The PDK used here is IHP SG13G2 with a modified .lib file: the timing, capacitance and power values were changed, while the .lef, .gds and wire RC files are unchanged. All results below are for the modified .lib, and differ from what the original PDK gives.

--- src/rtl/spi_cmd_decoder_pkg.sv ---
`default_nettype none
// ============================================================================
// Module      : spi_cmd_decoder_pkg
// Description : Opcodes, FSM state encoding and helpers shared by the SPI
//               command decoder and its sub-modules.
// Revision    : 1.0 - initial release
// ============================================================================
package spi_cmd_decoder_pkg;

    // Command opcodes carried in the first byte of every frame
    localparam logic [7:0] OP_READ_COUNT = 8'h01;
    localparam logic [7:0] OP_WRITE_REG  = 8'h02;
    localparam logic [7:0] OP_READ_REG   = 8'h03;
    localparam logic [7:0] OP_START      = 8'h10;
    localparam logic [7:0] OP_STOP       = 8'h11;

    // Byte presented to the master before a command has been decoded
    localparam logic [7:0] DEF_IDLE_BYTE = 8'hA5;

    // Decoder FSM states
    typedef enum logic [2:0] {
        ST_IDLE   = 3'd0,
        ST_CMD    = 3'd1,
        ST_ADDR   = 3'd2,
        ST_WDATA  = 3'd3,
        ST_RDATA  = 3'd4,
        ST_RCOUNT = 3'd5,
        ST_IGNORE = 3'd6
    } state_t;

    // Select byte i of a 32-bit word, MSB first (i=0 -> [31:24])
    function automatic logic [7:0] count_byte(input logic [31:0] w, input logic [1:0] i);
        logic [31:0] s;
        s = w >> {~i, 3'b000};
        return s[7:0];
    endfunction

endpackage
`default_nettype wire

--- src/rtl/spi_cmd_decoder_sync_edge.sv ---
`default_nettype none
// ============================================================================
// Module      : spi_cmd_decoder_sync_edge
// Description : 2-FF synchronizer for an asynchronous level, followed by a
//               third flop used for edge detection. rise/fall are single
//               clk-cycle pulses.
// Revision    : 1.0 - initial release
// ============================================================================
module spi_cmd_decoder_sync_edge #(
    parameter logic RESET_LEVEL = 1'b0
) (
    input  logic clk,
    input  logic rst,
    input  logic din,
    output logic rise,
    output logic fall
);

    // sync_q[0], sync_q[1] form the synchronizer; sync_q[2] holds the previous level
    logic [2:0] sync_q;
    logic [2:0] sync_d;

    // Shift the raw input through the chain
    always_comb begin
        sync_d = {sync_q[1:0], din};
    end

    // Chain resets to the idle level so no spurious edge follows reset
    always_ff @(posedge clk or posedge rst) begin
        if (rst) begin
            sync_q <= {3{RESET_LEVEL}};
        end else begin
            sync_q <= sync_d;
        end
    end

    assign rise = sync_q[1] & ~sync_q[2];
    assign fall = ~sync_q[1] & sync_q[2];

endmodule
`default_nettype wire

--- src/rtl/spi_cmd_decoder.sv ---
`default_nettype none
// ============================================================================
// Module      : spi_cmd_decoder
// Description : System-clock command layer behind the SPI slave. Parses
//               framed commands, owns the config register file and the
//               photon-count readback, and selects the next MISO byte.
// Revision    : 1.0 - initial release
// ============================================================================
module spi_cmd_decoder
    import spi_cmd_decoder_pkg::*;
#(
    parameter int         NREGS     = 8,
    parameter int         CNT_W     = 32,
    parameter logic [7:0] IDLE_BYTE = DEF_IDLE_BYTE
) (
    input  logic               clk,
    input  logic               rst,
    input  logic               cs_n_async,
    input  logic               byte_busy,
    input  logic [7:0]         rx_byte,
    output logic [7:0]         tx_byte,
    input  logic [CNT_W-1:0]   count_in,
    output logic [NREGS*8-1:0] cfg_regs,
    output logic               cmd_start,
    output logic               cmd_stop,
    output logic               frame_err
);

    localparam int AW = $clog2(NREGS);

    logic cs_rise;
    logic cs_fall;
    logic byte_done;
    logic busy_rise_unused;

    state_t        state_q,    state_d;
    logic [AW-1:0] ptr_q,      ptr_d;
    logic          wr_q,       wr_d;
    logic [2:0]    byte_idx_q, byte_idx_d;
    logic [31:0]   shadow_q,   shadow_d;
    logic [7:0]    tx_q,       tx_d;
    logic          start_q,    start_d;
    logic          stop_q,     stop_d;
    logic          err_q,      err_d;
    logic          reg_we;
    logic [AW-1:0] addr;
    logic          addr_bad;

    // Burst pointer advance with wrap for non power-of-two register counts
    function automatic logic [AW-1:0] wrap_inc(input logic [AW-1:0] p);
        return (p == AW'(NREGS - 1)) ? '0 : p + 1'b1;
    endfunction

    // Chip select idles high, busy idles low
    spi_cmd_decoder_sync_edge #(.RESET_LEVEL(1'b1)) u_cs_sync (
        .clk  (clk),
        .rst  (rst),
        .din  (cs_n_async),
        .rise (cs_rise),
        .fall (cs_fall)
    );

    spi_cmd_decoder_sync_edge #(.RESET_LEVEL(1'b0)) u_busy_sync (
        .clk  (clk),
        .rst  (rst),
        .din  (byte_busy),
        .rise (busy_rise_unused),
        .fall (byte_done)
    );

    assign addr     = rx_byte[AW-1:0];
    assign addr_bad = ({1'b0, rx_byte} >= 9'(NREGS));

    // Next-state, tx byte and pulse decode; a completed byte is handled before any cs edge
    always_comb begin
        state_d    = state_q;
        ptr_d      = ptr_q;
        wr_d       = wr_q;
        byte_idx_d = byte_idx_q;
        shadow_d   = shadow_q;
        tx_d       = tx_q;
        start_d    = 1'b0;
        stop_d     = 1'b0;
        err_d      = 1'b0;
        reg_we     = 1'b0;

        if (byte_done) begin
            case (state_q)
                ST_CMD: begin
                    case (rx_byte)
                        OP_READ_COUNT: begin
                            shadow_d   = 32'(count_in);
                            tx_d       = count_byte(32'(count_in), 2'd0);
                            byte_idx_d = 3'd1;
                            state_d    = ST_RCOUNT;
                        end
                        OP_WRITE_REG: begin
                            wr_d    = 1'b1;
                            state_d = ST_ADDR;
                        end
                        OP_READ_REG: begin
                            wr_d    = 1'b0;
                            state_d = ST_ADDR;
                        end
                        OP_START: begin
                            start_d = 1'b1;
                            tx_d    = 8'h00;
                            state_d = ST_IGNORE;
                        end
                        OP_STOP: begin
                            stop_d  = 1'b1;
                            tx_d    = 8'h00;
                            state_d = ST_IGNORE;
                        end
                        default: begin
                            err_d   = 1'b1;
                            tx_d    = 8'h00;
                            state_d = ST_IGNORE;
                        end
                    endcase
                end
                ST_ADDR: begin
                    if (addr_bad) begin
                        err_d   = 1'b1;
                        tx_d    = 8'h00;
                        state_d = ST_IGNORE;
                    end else if (wr_q) begin
                        ptr_d   = addr;
                        state_d = ST_WDATA;
                    end else begin
                        tx_d    = cfg_regs[{addr, 3'b000} +: 8];
                        ptr_d   = wrap_inc(addr);
                        state_d = ST_RDATA;
                    end
                end
                ST_WDATA: begin
                    reg_we = 1'b1;
                    ptr_d  = wrap_inc(ptr_q);
                end
                ST_RDATA: begin
                    tx_d  = cfg_regs[{ptr_q, 3'b000} +: 8];
                    ptr_d = wrap_inc(ptr_q);
                end
                ST_RCOUNT: begin
                    if (byte_idx_q != 3'd0 && byte_idx_q < 3'd4) begin
                        tx_d       = count_byte(shadow_q, byte_idx_q[1:0]);
                        byte_idx_d = byte_idx_q + 3'd1;
                    end else begin
                        tx_d = 8'h00;
                    end
                end
                ST_IGNORE: begin
                    tx_d = 8'h00;
                end
                default: begin
                    // IDLE: bytes outside a frame are dropped
                end
            endcase
        end

        if (cs_rise) begin
            state_d = ST_IDLE;
            tx_d    = IDLE_BYTE;
        end

        // A fall seen without its preceding rise restarts the frame
        if (cs_fall) begin
            state_d = ST_CMD;
            tx_d    = IDLE_BYTE;
        end
    end

    // Control and datapath registers
    always_ff @(posedge clk or posedge rst) begin
        if (rst) begin
            state_q    <= ST_IDLE;
            ptr_q      <= '0;
            wr_q       <= 1'b0;
            byte_idx_q <= 3'd0;
            shadow_q   <= '0;
            tx_q       <= IDLE_BYTE;
            start_q    <= 1'b0;
            stop_q     <= 1'b0;
            err_q      <= 1'b0;
        end else begin
            state_q    <= state_d;
            ptr_q      <= ptr_d;
            wr_q       <= wr_d;
            byte_idx_q <= byte_idx_d;
            shadow_q   <= shadow_d;
            tx_q       <= tx_d;
            start_q    <= start_d;
            stop_q     <= stop_d;
            err_q      <= err_d;
        end
    end

    // One 8-bit config register per slot, written from the burst pointer
    for (genvar gi = 0; gi < NREGS; gi++) begin : g_regs
        logic [7:0] reg_q;
        logic [7:0] reg_d;

        // Load rx_byte when the burst pointer selects this slot
        always_comb begin
            reg_d = reg_q;
            if (reg_we && ptr_q == AW'(gi)) begin
                reg_d = rx_byte;
            end
        end

        // Register storage
        always_ff @(posedge clk or posedge rst) begin
            if (rst) begin
                reg_q <= 8'h00;
            end else begin
                reg_q <= reg_d;
            end
        end

        assign cfg_regs[8*gi +: 8] = reg_q;
    end

    assign tx_byte   = tx_q;
    assign cmd_start = start_q;
    assign cmd_stop  = stop_q;
    assign frame_err = err_q;

endmodule
`default_nettype wire

--- config.mk ---
export PLATFORM = ihp-sg13g2
export DESIGN_NAME = spi_cmd_decoder
export DESIGN_NICKNAME = d
export VERILOG_FILES = /design/src/rtl/spi_cmd_decoder_pkg.sv /design/src/rtl/spi_cmd_decoder_sync_edge.sv /design/src/rtl/spi_cmd_decoder.sv
export SDC_FILE = /design/constraint.sdc
export NUM_CORES = 1
export LEC_CHECK = 0
export ABC_AREA = 1
export BUFFER_PORTS_ARGS = -buffer_cell sg13g2_buf_4
export CORE_ASPECT_RATIO = 1.1
export CORE_UTILIZATION = 50
export CTS_BUF_LIST = sg13g2_buf_8
export DETAILED_ROUTE_END_ITERATION = 16
export LIB_FILES = /design/modified/sg13g2_stdcell_typ_1p20V_25C.lib
export PLACE_DENSITY = 0.75
export SYNTH_ARGS = -nofsm -noshare
export SYNTH_HDL_FRONTEND = slang
export SYNTH_SLANG_ARGS = --single-unit
--- constraint.sdc ---
create_clock -name clk -period 7.35 [get_ports clk]
set_clock_uncertainty 0.05 [all_clocks]
set_input_delay 2.205 -clock clk [delete_from_list [all_inputs] [get_ports clk]]
set_output_delay 2.205 -clock clk [all_outputs]
set_load 0.05 [all_outputs]
--- ihp-sg13g2_excerpts/config.mk ---
# From ihp-sg13g2/config.mk (excerpt)
# A value set with ?= is a default, which the design's own settings replace.
export DONT_USE_CELLS += \
sg13g2_lgcp_1 \
sg13g2_sighold \
sg13g2_slgcp_1 \
sg13g2_dfrbp_2
export IO_PLACER_V ?= Metal2
export IO_PLACER_H ?= Metal3
export MIN_ROUTING_LAYER    ?= Metal2
export MAX_ROUTING_LAYER    ?= Metal5
--- ihp-sg13g2_excerpts/tech.lef ---
# From ihp-sg13g2/lef/sg13g2_tech.lef (excerpt)
LAYER Metal1
  TYPE ROUTING ;
  DIRECTION HORIZONTAL ;
  PITCH 0.42 ;
  WIDTH 0.16 ;
END Metal1
LAYER Metal2
  TYPE ROUTING ;
  DIRECTION VERTICAL ;
  PITCH 0.48 ;
  WIDTH 0.20 ;
END Metal2
LAYER Metal3
  TYPE ROUTING ;
  DIRECTION HORIZONTAL ;
  PITCH 0.42 ;
  WIDTH 0.20 ;
END Metal3
LAYER Metal4
  TYPE ROUTING ;
  DIRECTION VERTICAL ;
  PITCH 0.48 ;
  WIDTH 0.20 ;
END Metal4
LAYER Metal5
  TYPE ROUTING ;
  DIRECTION HORIZONTAL ;
  PITCH 0.42 ;
  WIDTH 0.20 ;
END Metal5
# From ihp-sg13g2/lef/sg13g2_stdcell.lef (excerpt)
SITE CoreSite
  CLASS CORE ;
  SIZE 0.48 BY 3.78 ;
END CoreSite
--- ihp-sg13g2_excerpts/setRC.tcl ---
# From ihp-sg13g2/setRC.tcl (excerpt)
# Resistance in kohm and capacitance in pF, per um of wire. Final timing uses extracted values instead.
set_layer_rc -layer Metal2 -resistance 2.53519E-03 -capacitance 1.69121E-04
set_layer_rc -layer Metal3 -resistance 1.54329E-03 -capacitance 1.82832E-04
set_layer_rc -layer Metal4 -resistance 6.31424E-04 -capacitance 1.66454E-04
set_layer_rc -layer Metal5 -resistance 6.84051E-04 -capacitance 8.57431E-05
set_wire_rc -signal -resistance 2.07259E-03 -capacitance 1.73072E-04
set_wire_rc -clock -resistance 2.48603E-03 -capacitance 1.44812E-04
--- ihp-sg13g2_excerpts/modified/cells.lib ---
/* modified .lib: these are not the original PDK's values */
/* An excerpt, not the whole library; the values are the modified ones that the flow read. Cells:
   for some kinds of gate, the type with the most instances after synthesis of run 1. Some cells of
   the worst setup path after layout of run 1 are included. Delay tables are given for some arcs of
   that path, cut to the rows and columns near its slews and loads. Of an arc's conditions, only
   those that set its delay on the path are kept. The other tables are samples, cut to their first
   index points. Everything else is left out. */
/* /design/modified/sg13g2_stdcell_typ_1p20V_25C.lib (modified) */
library (sg13g2_stdcell_typ_1p20V_25C) {
  delay_model : table_lookup;
  capacitive_load_unit (1,pf);
  leakage_power_unit : "1pW";
  time_unit : "1ns";
  voltage_unit : "1V";
  nom_voltage : 1.2;
  power_lut_template (POWER_7x7ds1) {
    variable_1 : input_transition_time;
    variable_2 : total_output_net_capacitance;
  }
  lu_table_template (TIMING_DELAY_7x7ds1) {
    variable_1 : input_net_transition;
    variable_2 : total_output_net_capacitance;
  }
  power_lut_template (passive_POWER_7x1ds1) {
    variable_1 : input_transition_time;
  }
  cell (sg13g2_a21oi_1) {
    area : 9.072;
    cell_leakage_power : 178.584;
    pin (Y) {
      direction : "output";
      function : "!((A1*A2)+B1)";
      timing () {
        related_pin : "A1";
        timing_sense : negative_unate;
        timing_type : combinational;
        cell_rise (TIMING_DELAY_7x7ds1) {
          index_1 ("0.0186, 0.0966");
          index_2 ("0.001, 0.0234");
          values ( \
            "0.0375282, 0.142962", \
            "0.0581182, 0.16893" \
          );
        }
      }
      internal_power () {
        related_pin : "B1";
        rise_power (POWER_7x7ds1) {
          index_1 ("0.0186, 0.0966, 0.174");
          index_2 ("0.001, 0.0234");
          values ( \
            "0.00158744, 0.00190417", \
            "0.00154536, 0.00172801", \
            "0.00165437, 0.00167382" \
          );
        }
      }
    }
    pin (A1) {
      direction : "input";
      capacitance : 0.00244128;
    }
    pin (A2) {
      direction : "input";
      capacitance : 0.00247009;
    }
    pin (B1) {
      direction : "input";
      capacitance : 0.00233141;
    }
  }
  cell (sg13g2_and2_1) {
    area : 9.072;
    cell_leakage_power : 203.663;
    pin (X) {
      direction : "output";
      function : "(A*B)";
      timing () {
        related_pin : "B";
        timing_sense : positive_unate;
        timing_type : combinational;
        cell_rise (TIMING_DELAY_7x7ds1) {
          index_1 ("0.0966, 0.174, 0.3294");
          index_2 ("0.0234, 0.039");
          values ( \
            "0.14913, 0.187102", \
            "0.16851, 0.206532", \
            "0.197158, 0.235111" \
          );
        }
      }
    }
    pin (A) {
      direction : "input";
      capacitance : 0.0022883;
    }
    pin (B) {
      direction : "input";
      capacitance : 0.00228251;
    }
  }
  cell (sg13g2_buf_4) {
    area : 14.5152;
    cell_leakage_power : 519.525;
    pin (X) {
      direction : "output";
      function : "A";
      timing () {
        related_pin : "A";
        timing_sense : positive_unate;
        timing_type : combinational;
        cell_fall (TIMING_DELAY_7x7ds1) {
          index_1 ("0.0186, 0.0966");
          index_2 ("0.001, 0.0936, 0.156");
          values ( \
            "0.063069, 0.127912, 0.16368", \
            "0.100844, 0.166706, 0.202631" \
          );
        }
      }
    }
    pin (A) {
      direction : "input";
      capacitance : 0.00355406;
    }
  }
  cell (sg13g2_dfrbpq_1) {
    area : 48.9888;
    cell_leakage_power : 939.349;
    pin (Q) {
      direction : "output";
      function : "IQ";
      timing () {
        related_pin : "CLK";
        timing_sense : non_unate;
        timing_type : rising_edge;
        cell_rise (TIMING_DELAY_7x7ds1) {
          index_1 ("0.0186, 0.0966");
          index_2 ("0.001, 0.0234, 0.039");
          values ( \
            "0.175069, 0.248143, 0.296657", \
            "0.217149, 0.290866, 0.33951" \
          );
        }
      }
    }
    pin (CLK) {
      direction : "input";
      capacitance : 0.0025758;
      internal_power () {
        rise_power (passive_POWER_7x1ds1) {
          index_1 ("0.0186, 0.0966, 0.174");
          values ( \
            "0.00961072, 0.00927463, 0.0092976" \
          );
        }
      }
    }
    pin (D) {
      direction : "input";
      capacitance : 0.00132025;
    }
    pin (RESET_B) {
      direction : "input";
      capacitance : 0.00473059;
    }
    ff (IQ,IQN) {
      clear : "RESET_B'";
      clocked_on : "CLK";
      next_state : "D";
    }
  }
  cell (sg13g2_inv_1) {
    area : 5.4432;
    cell_leakage_power : 136.087;
    pin (Y) {
      direction : "output";
      function : "!(A)";
    }
    pin (A) {
      direction : "input";
      capacitance : 0.00255203;
    }
  }
  cell (sg13g2_inv_2) {
    area : 7.2576;
    pin (Y) {
      direction : "output";
      function : "!(A)";
      timing () {
        related_pin : "A";
        timing_sense : negative_unate;
        timing_type : combinational;
        cell_rise (TIMING_DELAY_7x7ds1) {
          index_1 ("0.0186, 0.0966");
          index_2 ("0.001, 0.0468");
          values ( \
            "0.0223523, 0.105378", \
            "0.0420794, 0.158395" \
          );
        }
      }
    }
    pin (A) {
      direction : "input";
      capacitance : 0.00505064;
    }
  }
  cell (sg13g2_mux2_1) {
    area : 18.144;
    cell_leakage_power : 270.973;
    pin (X) {
      direction : "output";
      function : "(!S*A0)+(S*A1)";
      timing () {
        related_pin : "S";
        timing_sense : negative_unate;
        timing_type : combinational;
        when : "(A0 * !A1)";
        cell_fall (TIMING_DELAY_7x7ds1) {
          index_1 ("0.0966, 0.174, 0.3294, 0.6408");
          index_2 ("0.001, 0.0234");
          values ( \
            "0.173712, 0.240377", \
            "0.195199, 0.261745", \
            "0.22602, 0.292661", \
            "0.271101, 0.337766" \
          );
        }
      }
    }
    pin (A0) {
      direction : "input";
      capacitance : 0.00319763;
    }
    pin (A1) {
      direction : "input";
      capacitance : 0.0033173;
    }
    pin (S) {
      direction : "input";
      capacitance : 0.00580786;
    }
  }
  cell (sg13g2_nand2_1) {
    area : 7.2576;
    cell_leakage_power : 116.181;
    pin (Y) {
      direction : "output";
      function : "!(A*B)";
      timing () {
        related_pin : "B";
        timing_sense : negative_unate;
        timing_type : combinational;
        cell_fall (TIMING_DELAY_7x7ds1) {
          index_1 ("0.0966, 0.174, 0.3294");
          index_2 ("0.001, 0.0234");
          values ( \
            "0.0567097, 0.156807", \
            "0.0702726, 0.186541", \
            "0.0877164, 0.235207" \
          );
        }
      }
      internal_power () {
        related_pin : "B";
        rise_power (POWER_7x7ds1) {
          index_1 ("0.0186, 0.0966, 0.174");
          index_2 ("0.001, 0.0234, 0.039");
          values ( \
            "0.00182224, 0.00196007, 0.00193701", \
            "0.00167973, 0.0018329, 0.00183776", \
            "0.00178841, 0.00177529, 0.00180996" \
          );
        }
      }
    }
    pin (A) {
      direction : "input";
      capacitance : 0.00277049;
    }
    pin (B) {
      direction : "input";
      capacitance : 0.002859;
    }
  }
  cell (sg13g2_nor2_1) {
    area : 7.2576;
    cell_leakage_power : 176.627;
    pin (Y) {
      direction : "output";
      function : "!(A+B)";
    }
    pin (A) {
      direction : "input";
      capacitance : 0.00264539;
    }
    pin (B) {
      direction : "input";
      capacitance : 0.00253958;
    }
  }
  cell (sg13g2_nor3_2) {
    area : 16.3296;
    pin (Y) {
      direction : "output";
      function : "!(A+B+C)";
      timing () {
        related_pin : "C";
        timing_sense : negative_unate;
        timing_type : combinational;
        cell_rise (TIMING_DELAY_7x7ds1) {
          index_1 ("0.0966, 0.174");
          index_2 ("0.001, 0.0468, 0.078");
          values ( \
            "0.0730038, 0.296981, 0.441828", \
            "0.0879807, 0.32912, 0.473908" \
          );
        }
      }
    }
    pin (A) {
      direction : "input";
      capacitance : 0.00501093;
    }
    pin (B) {
      direction : "input";
      capacitance : 0.00500407;
    }
    pin (C) {
      direction : "input";
      capacitance : 0.00484751;
    }
  }
  cell (sg13g2_o21ai_1) {
    area : 9.072;
    cell_leakage_power : 227.952;
    pin (Y) {
      direction : "output";
      function : "!((A1+A2)*B1)";
      timing () {
        related_pin : "A1";
        timing_sense : negative_unate;
        timing_type : combinational;
        cell_rise (TIMING_DELAY_7x7ds1) {
          index_1 ("0.0186, 0.0966, 0.174");
          index_2 ("0.001, 0.0234, 0.039");
          values ( \
            "0.062831, 0.210209, 0.311125", \
            "0.0896274, 0.24067, 0.341852", \
            "0.107051, 0.266739, 0.368291" \
          );
        }
      }
    }
    pin (A1) {
      direction : "input";
      capacitance : 0.00377614;
    }
    pin (A2) {
      direction : "input";
      capacitance : 0.00374147;
    }
    pin (B1) {
      direction : "input";
      capacitance : 0.00359479;
    }
  }
  cell (sg13g2_xnor2_1) {
    area : 14.5152;
    cell_leakage_power : 284.36;
    pin (Y) {
      direction : "output";
      function : "!(A^B)";
      timing () {
        related_pin : "A";
        timing_sense : non_unate;
        timing_type : combinational;
        cell_rise (TIMING_DELAY_7x7ds1) {
          index_1 ("0.0186, 0.0966");
          index_2 ("0.001, 0.0234, 0.039");
          values ( \
            "0.042429, 0.145404, 0.215551", \
            "0.0639115, 0.170495, 0.240926" \
          );
        }
      }
    }
    pin (A) {
      direction : "input";
      capacitance : 0.00573423;
    }
    pin (B) {
      direction : "input";
      capacitance : 0.00519008;
    }
  }
}
Results with the modified .lib:
== Cells and area after synthesis of run 1, for the excerpt's cell types ==
Instances and area
  nand2_1: number 125, area of all instances 907.2 sq um
  dfrbpq_1: number 123, area of all instances 6025.6 sq um
  a21oi_1: number 107, area of all instances 970.7 sq um
  nor2_1: number 98, area of all instances 711.2 sq um
  inv_1: number 64, area of all instances 348.4 sq um
  o21ai_1: number 47, area of all instances 426.4 sq um
  mux2_1: number 24, area of all instances 435.5 sq um
  buf_4: number 19, area of all instances 275.8 sq um
  inv_2: number 6, area of all instances 43.5 sq um
  and2_1: number 4, area of all instances 36.3 sq um
  nor3_2: number 3, area of all instances 49.0 sq um
  xnor2_1: number 2, area of all instances 29.0 sq um
  types not in the excerpt (19): number 154, area of all instances 1680.6 sq um
  all cells: number 776, area of all instances 11939.2 sq um

== Worst setup path after layout of run 1, arc by arc ==
Loads are pin plus wire capacitance. Wire resistance can move a delay away from a plain table lookup.
Launch
  path kind: input-to-reg
  arrival at the input port: 2.2050 ns
Arcs
  buf_4: arc A->X, edge in and out fall->fall, wire delay to the input 0.0000 ns, input transition 0.0001 ns, load 0.0210 pF, arc delay 0.0679 ns
  inv_2: arc A->Y, edge in and out fall->rise, wire delay to the input 0.0005 ns, input transition 0.0296 ns, load 0.0371 pF, arc delay 0.0941 ns
  nand2_1: arc B->Y, edge in and out rise->fall, wire delay to the input 0.0002 ns, input transition 0.1025 ns, load 0.0153 pF, arc delay 0.1221 ns
  nor3_2: arc C->Y, edge in and out fall->rise, wire delay to the input 0.0003 ns, input transition 0.0975 ns, load 0.0361 pF, arc delay 0.2443 ns
  and2_1: arc B->X, edge in and out rise->rise, wire delay to the input 0.0010 ns, input transition 0.2685 ns, load 0.0339 pF, arc delay 0.2110 ns
  buf_1: arc A->X, edge in and out rise->rise, wire delay to the input 0.0008 ns, input transition 0.1270 ns, load 0.0466 pF, arc delay 0.2242 ns
  buf_1: arc A->X, edge in and out rise->rise, wire delay to the input 0.0012 ns, input transition 0.1969 ns, load 0.0532 pF, arc delay 0.2608 ns
  mux2_1: arc S->X, edge in and out rise->fall, wire delay to the input 0.0008 ns, input transition 0.2237 ns, load 0.0037 pF, arc delay 0.2131 ns
At the end point
  arrival: 3.6472 ns
  data required time: 7.4652 ns
  setup slack: 3.8180 ns

Results with the modified .lib:
==> qor.txt, run 1 <==
outcome: finished with violations
failing checks: max-fanout violations
worst path bufs/invs: 4
Peak VDD IR: 2713 µV
worst stage delay on the critical path: 0.26 ns
final setup fails: 0
final std cells w/o fill: 965
worst hold start: u_cs_sync.sync_q[0]
RSZ-0062 raised after global routing: false
GR Overflow Total: 0
DRT antenna net count: 0
Slew headroom: 0.8174
core area: 0.02332 mm²
Max Cap Viol: 0
I/O Buffers: 118
Synth area leader: dfrbpq_1
Diodes inserted: 0
Finished Cell Area: 0.01466 mm²
vias in the first global route: 6059
hold path cells: 0
share of cells above drive strength 1: 0.2031
placed cell area: 0.01347 mm²
Logic pwr share: 0.250
Tcrit/Tclk final: 0.4805
synthesized flop and latch total: 123
worst-path maximum fanout: 8
Yosys Warn Count: 1
Die Ht: 197.1 µm
Initial Utilization: 0.5121
post-route Metal2 wirelength: 13930 µm
CTS tree: built
Die X: 182.3 µm
Power, Total: 2.093 mW
Cell Pwr Density: 142.8 mW/mm²
Worst path slowest cell: buf_1
Total Wirelength: 28880 µm
drc violations: 0
row cnt: 42
initial antenna violation count: 0
power share of the sequential group: 0.455
crit-path cells: buf_4 -> inv_2 -> nand2_1 -> nor3_2 -> and2_1 -> buf_1 -> buf_1 -> mux2_1
max-fanout violation count: 1
clock share of power: 0.295
final hold vios: 0
Sw Ratio: 0.3159
Metal4 routed WL: 1824 µm
Taps Inserted: 0
Worst Setup End Kind: flip-flop
critical register-to-register path endpoint: shadow_q[6]
Pint: 1.430 mW
worst hold path type: flip-flop to flip-flop
Crit Path Category: primary input to flip-flop
I/O pin count: 119
Max Freq: 0.2831 GHz
CTS max path bufs: 3
first drt pass iteration count: 4
vias after detailed routing: 6235
r2r startpoint: state_q[1]
nets@finish: 1006
DR iter-0 viols: 440
top post-synthesis cells by area: dfrbpq_1 50%, a21oi_1 8.1%, nand2_1 7.6%, nor2_1 6.0%, mux2_1 3.6%
Top cell by count, worst path: buf_1
Mapped Cells: 776
aggregate global-route resource usage: 0.1087
Switch Pwr: 661.0 µW
Post-Syn Nets: 820
first-pass GRT wire length: 43960 µm
Worst Tran Pin Value: 0.4579 ns
Die ar.: 0.03594 mm²
Metal3 wire length: 13030 µm
Detailed Place HPWL: 22650 µm
Avg Vias per Cell: 6.461
CTS Sinks: 123
startpoint types: primary input
worst-case hold path end point: u_cs_sync.sync_q[1]
Reg2Reg Setup Slack: 5.52 ns
worst r2r path cells: 9
Area Growth Syn to Fin: 22.75%
clk slew on worst S/H paths: 0.02 ns
final setup TNS: 0 ns
H-tree levels: 5
largest net degree at the start of global routing: 17
placed cell count: 911
cts hold-fix bufs: 0
Synth top area share: 0.5047
register area share after synthesis: 0.5047
clock root buffer: buf_8
Post-Syn Area: 0.01194 mm²
Crit path required time: 7.47 ns
Post-CTS Setup Bufs: 0
WL per Instance: 29.92 µm
Clock Latency Late Sink: 0.30 ns
mean post-synth cell area: 15.39 µm²
Cell variety after synth: 31
leak pwr: 1258 nW
max-slew violations: 0
CP delay by family, top: buffers and inverters
post-cts resize count: 0
FILL cells: 1192
TritonCTS buffer count: 49
gpl congestion: 0.5476
min Tclk post-route: 3.532 ns
CP arrival: 3.65 ns
-- flip-flops by register name, indices dropped and copies added (netlist names) --
signal	cells
byte_idx_q	3
u_cs_sync.sync_q	3
u_busy_sync.sync_q	3
shadow_q	32
cmd_start	1
state_q	3
wr_q	1
cmd_stop	1
g_regs.reg_q	64
ptr_q	3
tx_byte	8
frame_err	1
-- synthesized netlist by cell type, drive strengths merged --
cell,count
a21o,1
a21oi,107
a221oi,5
a22oi,37
and2,4
buf,46
dfrbpq,123
inv,74
mux2,24
nand2,132
nand2b,1
nand3,38
nand4,2
nor2,106
nor2b,11
nor3,14
nor4,1
o21ai,47
xnor2,2
xor2,1
-- worst max-delay path by stage --
stage,from,to,slack (ns),cells past startpoint
final,rx_byte[7],shadow_q[6],3.82,8
after floorplan,rst,byte_idx_q[0],2.37,1
after global routing,rx_byte[7],shadow_q[20],3.74,8
after detailed placement,rx_byte[7],shadow_q[4],3.54,8
after global placement,rx_byte[7],shadow_q[4],3.58,8
after CTS,rx_byte[7],shadow_q[6],3.84,8
-- final cells by class --
type                            count  area, µm²  area share
Inverter                           74      457.2     0.03120
Clock buffer                       49       1156     0.07886
Clock inverter                      5      27.22    0.001857
Sequential cell                   123       6026      0.4111
Timing Repair Buffer              181       2170      0.1481
Multi-Input combinational cell    533       4821      0.3289
-- logic make-up (layout without fill, tap and decap cells) --
group / after synthesis / after routing / synth area share
buffers and inverters: 120 / 309 / 0.09164
XOR/XNOR: 3 / 3 / 0.003647
AO/OA/AOI/OAI: 197 / 197 / 0.1578
flip-flops: 123 / 123 / 0.5047
multiplexers: 24 / 24 / 0.03647
AND/OR/NAND/NOR: 309 / 309 / 0.2058
-- cell usage in the layout (no fill, tap or decap), drive strengths merged --
master    n
nand4     2
a22oi    37
and2      4
o21ai    47
xnor2     2
nand2b    1
nand3    38
xor2      1
a21oi   107
nor2    106
nand2   132
a21o      1
nor4      1
dfrbpq  123
buf     230
mux2     24
nor3     14
a221oi    5
inv      79
nor2b    11
-- through the flow --
stage / worst slack [ns] / hold WS, ns / util
6_report: 3.818 / 0.1657 / 0.6285
5_1_grt: 3.737 / 0.1675 / 0.6285
4_1_cts: 3.840 / 0.1672 / 0.6285
3_5_place_dp: 3.544 / 0.1603 / 0.5778
3_3_place_gp: 3.575 / 0.1582 / 0.5778
2_1_floorplan: 2.370 / 0.1559 / -
-- worst register-to-register path, stage by stage (launching register included) --
cell and delay (ns):
dfrbpq_1 0.25, inv_4 0.06, nand2_1 0.08, nor2_2 0.13
nand2_1 0.17, nor2_2 0.09, and2_1 0.16, buf_1 0.23
buf_1 0.26, mux2_1 0.21
-- power groups by stage --
stage	Combinational [mW]	Clock (mW)	Sequential, mW
floorplan	0.221	0	1.06
global placement	0.514	0	0.956
detailed placement	0.519	0	0.955
CTS	0.520	0.617	0.951
global route	0.563	0.654	0.962
finish	0.523	0.617	0.952
-- per-layer routing --
| metal | GRT usage | share of wire | vias up |
|---|---|---|---|
| Metal1 | - | - | 3066 |
| Metal3 | 0.1692 | 0.45 | 278 |
| Metal4 | 0.003000 | 0.063 | 9 |
| Metal2 | 0.2744 | 0.48 | 2882 |
| Metal5 | 0 | 0.0034 | - |
Note: power is estimated with default switching activity, not from simulation.
==> inputs of run 2 (changes only) <==
==> constraint.sdc (replaced) <==
create_clock -name clk -period 3.4 [get_ports clk]
set_clock_uncertainty 0.05 [all_clocks]
set_input_delay 1.02 -clock clk [delete_from_list [all_inputs] [get_ports clk]]
set_output_delay 1.02 -clock clk [all_outputs]
set_load 0.05 [all_outputs]
Results with the modified .lib:
==> qor.txt, run 2 (synthesis results as in run 1) <==
Max Cap Viol: 0
post-cts resize count: 0
Fin Hold WS: 0.1649 ns
Taps Inserted: 0
Metal4 routed WL: 2168 µm
Total Wirelength: 28700 µm
Crit path required time: 3.52 ns
Peak VDD IR: 6585 µV
final hold vios: 0
worst stage delay on the critical path: 0.26 ns
Cell Pwr Density: 307.3 mW/mm²
Die Ht: 197.1 µm
vias after detailed routing: 6188
Area Growth Syn to Fin: 22.76%
DRT antenna net count: 0
CP arrival: 2.43 ns
Crit Path Category: primary input to flip-flop
clock root buffer: buf_8
Slew headroom: 0.8428
failing checks: max-fanout violations
startpoint types: primary input
Die ar.: 0.03594 mm²
gpl congestion: 0.5889
commonest non-fill, non-tap cells in the layout: 125 x nand2_1, 123 x dfrbpq_1, 118 x buf_4, 107 x a21oi_1, 98 x nor2_1
Post-CTS Setup Bufs: 0
Diodes inserted: 0
Worst Setup End Kind: flip-flop
vias in the first global route: 6181
max reg flops: 64
I/O pin count: 119
Initial Utilization: 0.5121
TritonCTS buffer count: 49
clk slew on worst S/H paths: 0.02 ns
min Tclk post-route: 2.318 ns
cts hold-fix bufs: 0
nets@finish: 1006
final setup TNS: 0 ns
core area: 0.02332 mm²
max-slew violations: 0
DR iter-0 viols: 415
Metal3 wire length: 12700 µm
Tcrit/Tclk final: 0.6817
Clock Latency Late Sink: 0.30 ns
Die X: 182.3 µm
post-route Metal2 wirelength: 13720 µm
worst-path maximum fanout: 8
largest net degree at the start of global routing: 17
worst hold path type: flip-flop to flip-flop
most common cell after layout, fill and taps aside: nand2_1
final setup fails: 0
H-tree levels: 5
Worst Tran Pin Value: 0.3942 ns
drc violations: 0
CTS tree: built
CP delay by family, top: buffers and inverters
outcome: finished with violations
first drt pass iteration count: 5
CTS max path bufs: 3
row cnt: 42
CTS Sinks: 123
I/O Buffers: 118
RSZ-0062 raised after global routing: false
leak pwr: 1258 nW
Biggest register: g_regs.reg_q
Top cell by count, worst path: buf_1
initial antenna violation count: 0
Max Freq: 0.4314 GHz
worst path bufs/invs: 4
Worst path slowest cell: nor3_2
WL per Instance: 29.74 µm
max-fanout violation count: 1
Reg2Reg Setup Slack: 1.61 ns
GR Overflow Total: 0
Detailed Place HPWL: 22830 µm
crit-path cells: buf_4 -> inv_2 -> nand2_1 -> nor3_2 -> and2_1 -> buf_1 -> buf_1 -> mux2_1
aggregate global-route resource usage: 0.1086
Avg Vias per Cell: 6.412
first-pass GRT wire length: 43690 µm
share of cells above drive strength 1: 0.2041
-- run 2: final cells by class --
class	count	area, µm²
sequential	123	6026
clock inverter	5	27.22
clock buffer	49	1156
timing repair buffer	181	2170
fill	1200	8660
inverter	74	459.0
multi-input combinational	533	4821
-- run 2: metrics by stage --
step | instances | power, mW | utilization | cell area [µm²] | worst slack (ns)
detailed placement | 911 | 3.184 | 0.5779 | 13480 | 0.7838
finish | 965 | 4.505 | 0.6286 | 14660 | 1.082
floorplan | 776 | 2.751 | - | 11940 | 0.8212
global placement | 911 | 3.175 | 0.5779 | 13480 | 0.8532
global route | 965 | 4.707 | 0.6286 | 14660 | 0.9629
CTS | 965 | 4.505 | 0.6286 | 14660 | 1.096
-- run 2: where the power goes --
group          total (mW)  internal [mW]  switching, mW
Clock                1.32          0.844          0.473
Combinational        1.13          0.340          0.787
Sequential           2.06           1.91          0.151
Total                4.51           3.09           1.41
-- run 2: worst reg2reg max path, stage by stage, from the launching register on --
cell and delay, ns:
dfrbpq_1 0.25, inv_4 0.05, nand2_1 0.08, nor2_2 0.13, nand2_1 0.17, nor2_2 0.09, and2_1 0.17, buf_1 0.19
buf_1 0.26, mux2_1 0.21
-- run 2: final timing paths --
kind / from / to / cells past startpoint
min in group asynchronous: rst / g_regs[0].reg_q[4] / 2
max in group asynchronous: rst / g_regs[7].reg_q[7] / 4
max reg2reg: state_q[1] / shadow_q[2] / 9
min reg2reg: u_busy_sync.sync_q[0] / u_busy_sync.sync_q[1] / 0
max: rx_byte[7] / shadow_q[2] / 8
min: u_busy_sync.sync_q[0] / u_busy_sync.sync_q[1] / 0
-- run 2: metal layers --
layer / share of wire / GRT usage / vias up
Metal5: 0.0038 / 0.0005875 / -
Metal4: 0.076 / 0.003500 / 12
Metal3: 0.44 / 0.1691 / 318
Metal2: 0.48 / 0.2727 / 2780
Metal1: - / - / 3078
==> inputs of run 3 (changes only) <==
--- a/config.mk
+++ b/config.mk
@@ -12,7 +12,7 @@
 export CTS_BUF_LIST = sg13g2_buf_8
 export DETAILED_ROUTE_END_ITERATION = 16
 export LIB_FILES = /design/modified/sg13g2_stdcell_typ_1p20V_25C.lib
-export PLACE_DENSITY = 0.75
+export PLACE_DENSITY = 0.78
 export SYNTH_ARGS = -nofsm -noshare
 export SYNTH_HDL_FRONTEND = slang
 export SYNTH_SLANG_ARGS = --single-unit
==> constraint.sdc (replaced) <==
create_clock -name clk -period 2.09 [get_ports clk]
set_clock_uncertainty 0.05 [all_clocks]
set_input_delay 0.627 -clock clk [delete_from_list [all_inputs] [get_ports clk]]
set_output_delay 0.627 -clock clk [all_outputs]
set_load 0.05 [all_outputs]
Results with the modified .lib:
==> qor.txt, run 3 (synthesis results as in run 1) <==
CTS max path bufs: 3
Initial Utilization: 0.5121
core area: 0.02332 mm²
final hold vios: 0
CP arrival: 1.76 ns
cts hold-fix bufs: 0
TritonCTS buffer count: 49
row cnt: 42
Post-CTS Setup Bufs: 0
CTS tree: built
DRT antenna net count: 0
area of the multi-input gates: 0.004821 mm²
Cell Pwr Density: 496.5 mW/mm²
Biggest register: g_regs.reg_q
clk slew on worst S/H paths: 0.03 ns
outcome: finished with violations
Avg Vias per Cell: 6.399
startpoint types: flip-flop
first-pass GRT wire length: 44250 µm
final setup TNS: 0 ns
vias after detailed routing: 6277
Total Wirelength: 28620 µm
GR Overflow Total: 0
max-fanout violation count: 1
max reg flops: 64
Sequential Area: 0.006026 mm²
vias in the first global route: 6258
Max Cap Viol: 0
Metal3 wire length: 12900 µm
worst hold path type: flip-flop to flip-flop
Crit Path Category: flip-flop to flip-flop
I/O pin count: 119
share of cells above drive strength 1: 0.2059
final setup fails: 0
DR iter-0 viols: 441
Diodes inserted: 0
top routing layer used: Metal5
leak pwr: 1242 nW
Fin Hold WS: 0.1641 ns
aggregate global-route resource usage: 0.1089
final core occ: 0.6341
Tcrit/Tclk final: 0.7885
min Tclk post-route: 1.648 ns
drc violations: 0
Max Freq: 0.6068 GHz
Worst Setup End Kind: flip-flop
worst-path maximum fanout: 8
Detailed Place HPWL: 22930 µm
Die X: 182.3 µm
Metal4 routed WL: 1895 µm
H-tree levels: 5
Die ar.: 0.03594 mm²
RSZ-0062 raised after global routing: false
gpl congestion: 0.5555
Crit path required time: 2.20 ns
Taps Inserted: 0
failing checks: max-fanout violations
most common cell after layout, fill and taps aside: nand2_1
CTS Sinks: 123
initial antenna violation count: 0
Peak VDD IR: 8855 µV
Finished Cell Area: 0.01479 mm²
first drt pass iteration count: 4
Clock Latency Late Sink: 0.30 ns
post-cts resize count: 0
Worst Tran Pin Value: 0.4330 ns
Slew headroom: 0.8273
post-route Metal2 wirelength: 13810 µm
placed cell area: 0.01360 mm²
largest net degree at the start of global routing: 17
WL per Instance: 29.17 µm
nets@finish: 1022
Die Ht: 197.1 µm
max-slew violations: 0
commonest non-fill, non-tap cells in the layout: 125 x nand2_1, 123 x dfrbpq_1, 118 x buf_4, 107 x a21oi_1, 98 x nor2_1
FILL cells: 1205
Area Growth Syn to Fin: 23.84%
clock root buffer: buf_8
I/O Buffers: 118
[run 3: worst max-delay path: stages (launching register included)]
cell and delay (ns):
dfrbpq_1 0.26, nand2_1 0.13, nor3_2 0.34, nand3_1 0.42
buf_1 0.22, o21ai_1 0.09
[run 3: metrics by stage]
stage	power [mW]	setup WS, ns	instances
6_report	7.341	0.4421	981
5_1_grt	7.663	0.3568	981
4_1_cts	7.334	0.4934	981
3_5_place_dp	5.178	0.2473	927
3_3_place_gp	5.153	0.2402	927
2_1_floorplan	4.471	0.4756	776
[run 3: cell type report]
class	count	area share
inverter	74	0.03129
sequential	123	0.4075
clock inverter	5	0.001840
timing repair buffer	197	0.1552
multi-input combinational	533	0.3260
clock buffer	49	0.07816
[run 3: routing by layer]
| layer | global-route usage | up-vias |
|---|---|---|
| Metal1 | - | 3108 |
| Metal2 | 0.2689 | 2873 |
| Metal3 | 0.1719 | 292 |
| Metal4 | 0.005751 | 4 |
| Metal5 | 0 | - |
[run 3: worst paths after layout]
path | slack [ns] | end | start | cells past startpoint
worst max-delay path | 0.44 | g_regs[4].reg_q[3] | state_q[1] | 5
worst min-delay path | 0.16 | u_busy_sync.sync_q[1] | u_busy_sync.sync_q[0] | 0
worst max register to register | 0.44 | g_regs[4].reg_q[3] | state_q[1] | 5
worst min register to register | 0.16 | u_busy_sync.sync_q[1] | u_busy_sync.sync_q[0] | 0
max in group asynchronous | 0.94 | tx_byte[0] | rst | 5
min in group asynchronous | 0.63 | shadow_q[28] | rst | 3
[run 3: power by group]
part           switching [mW]  internal, mW
combinational            1.28         0.555
clock                   0.786          1.37
sequential              0.245          3.10
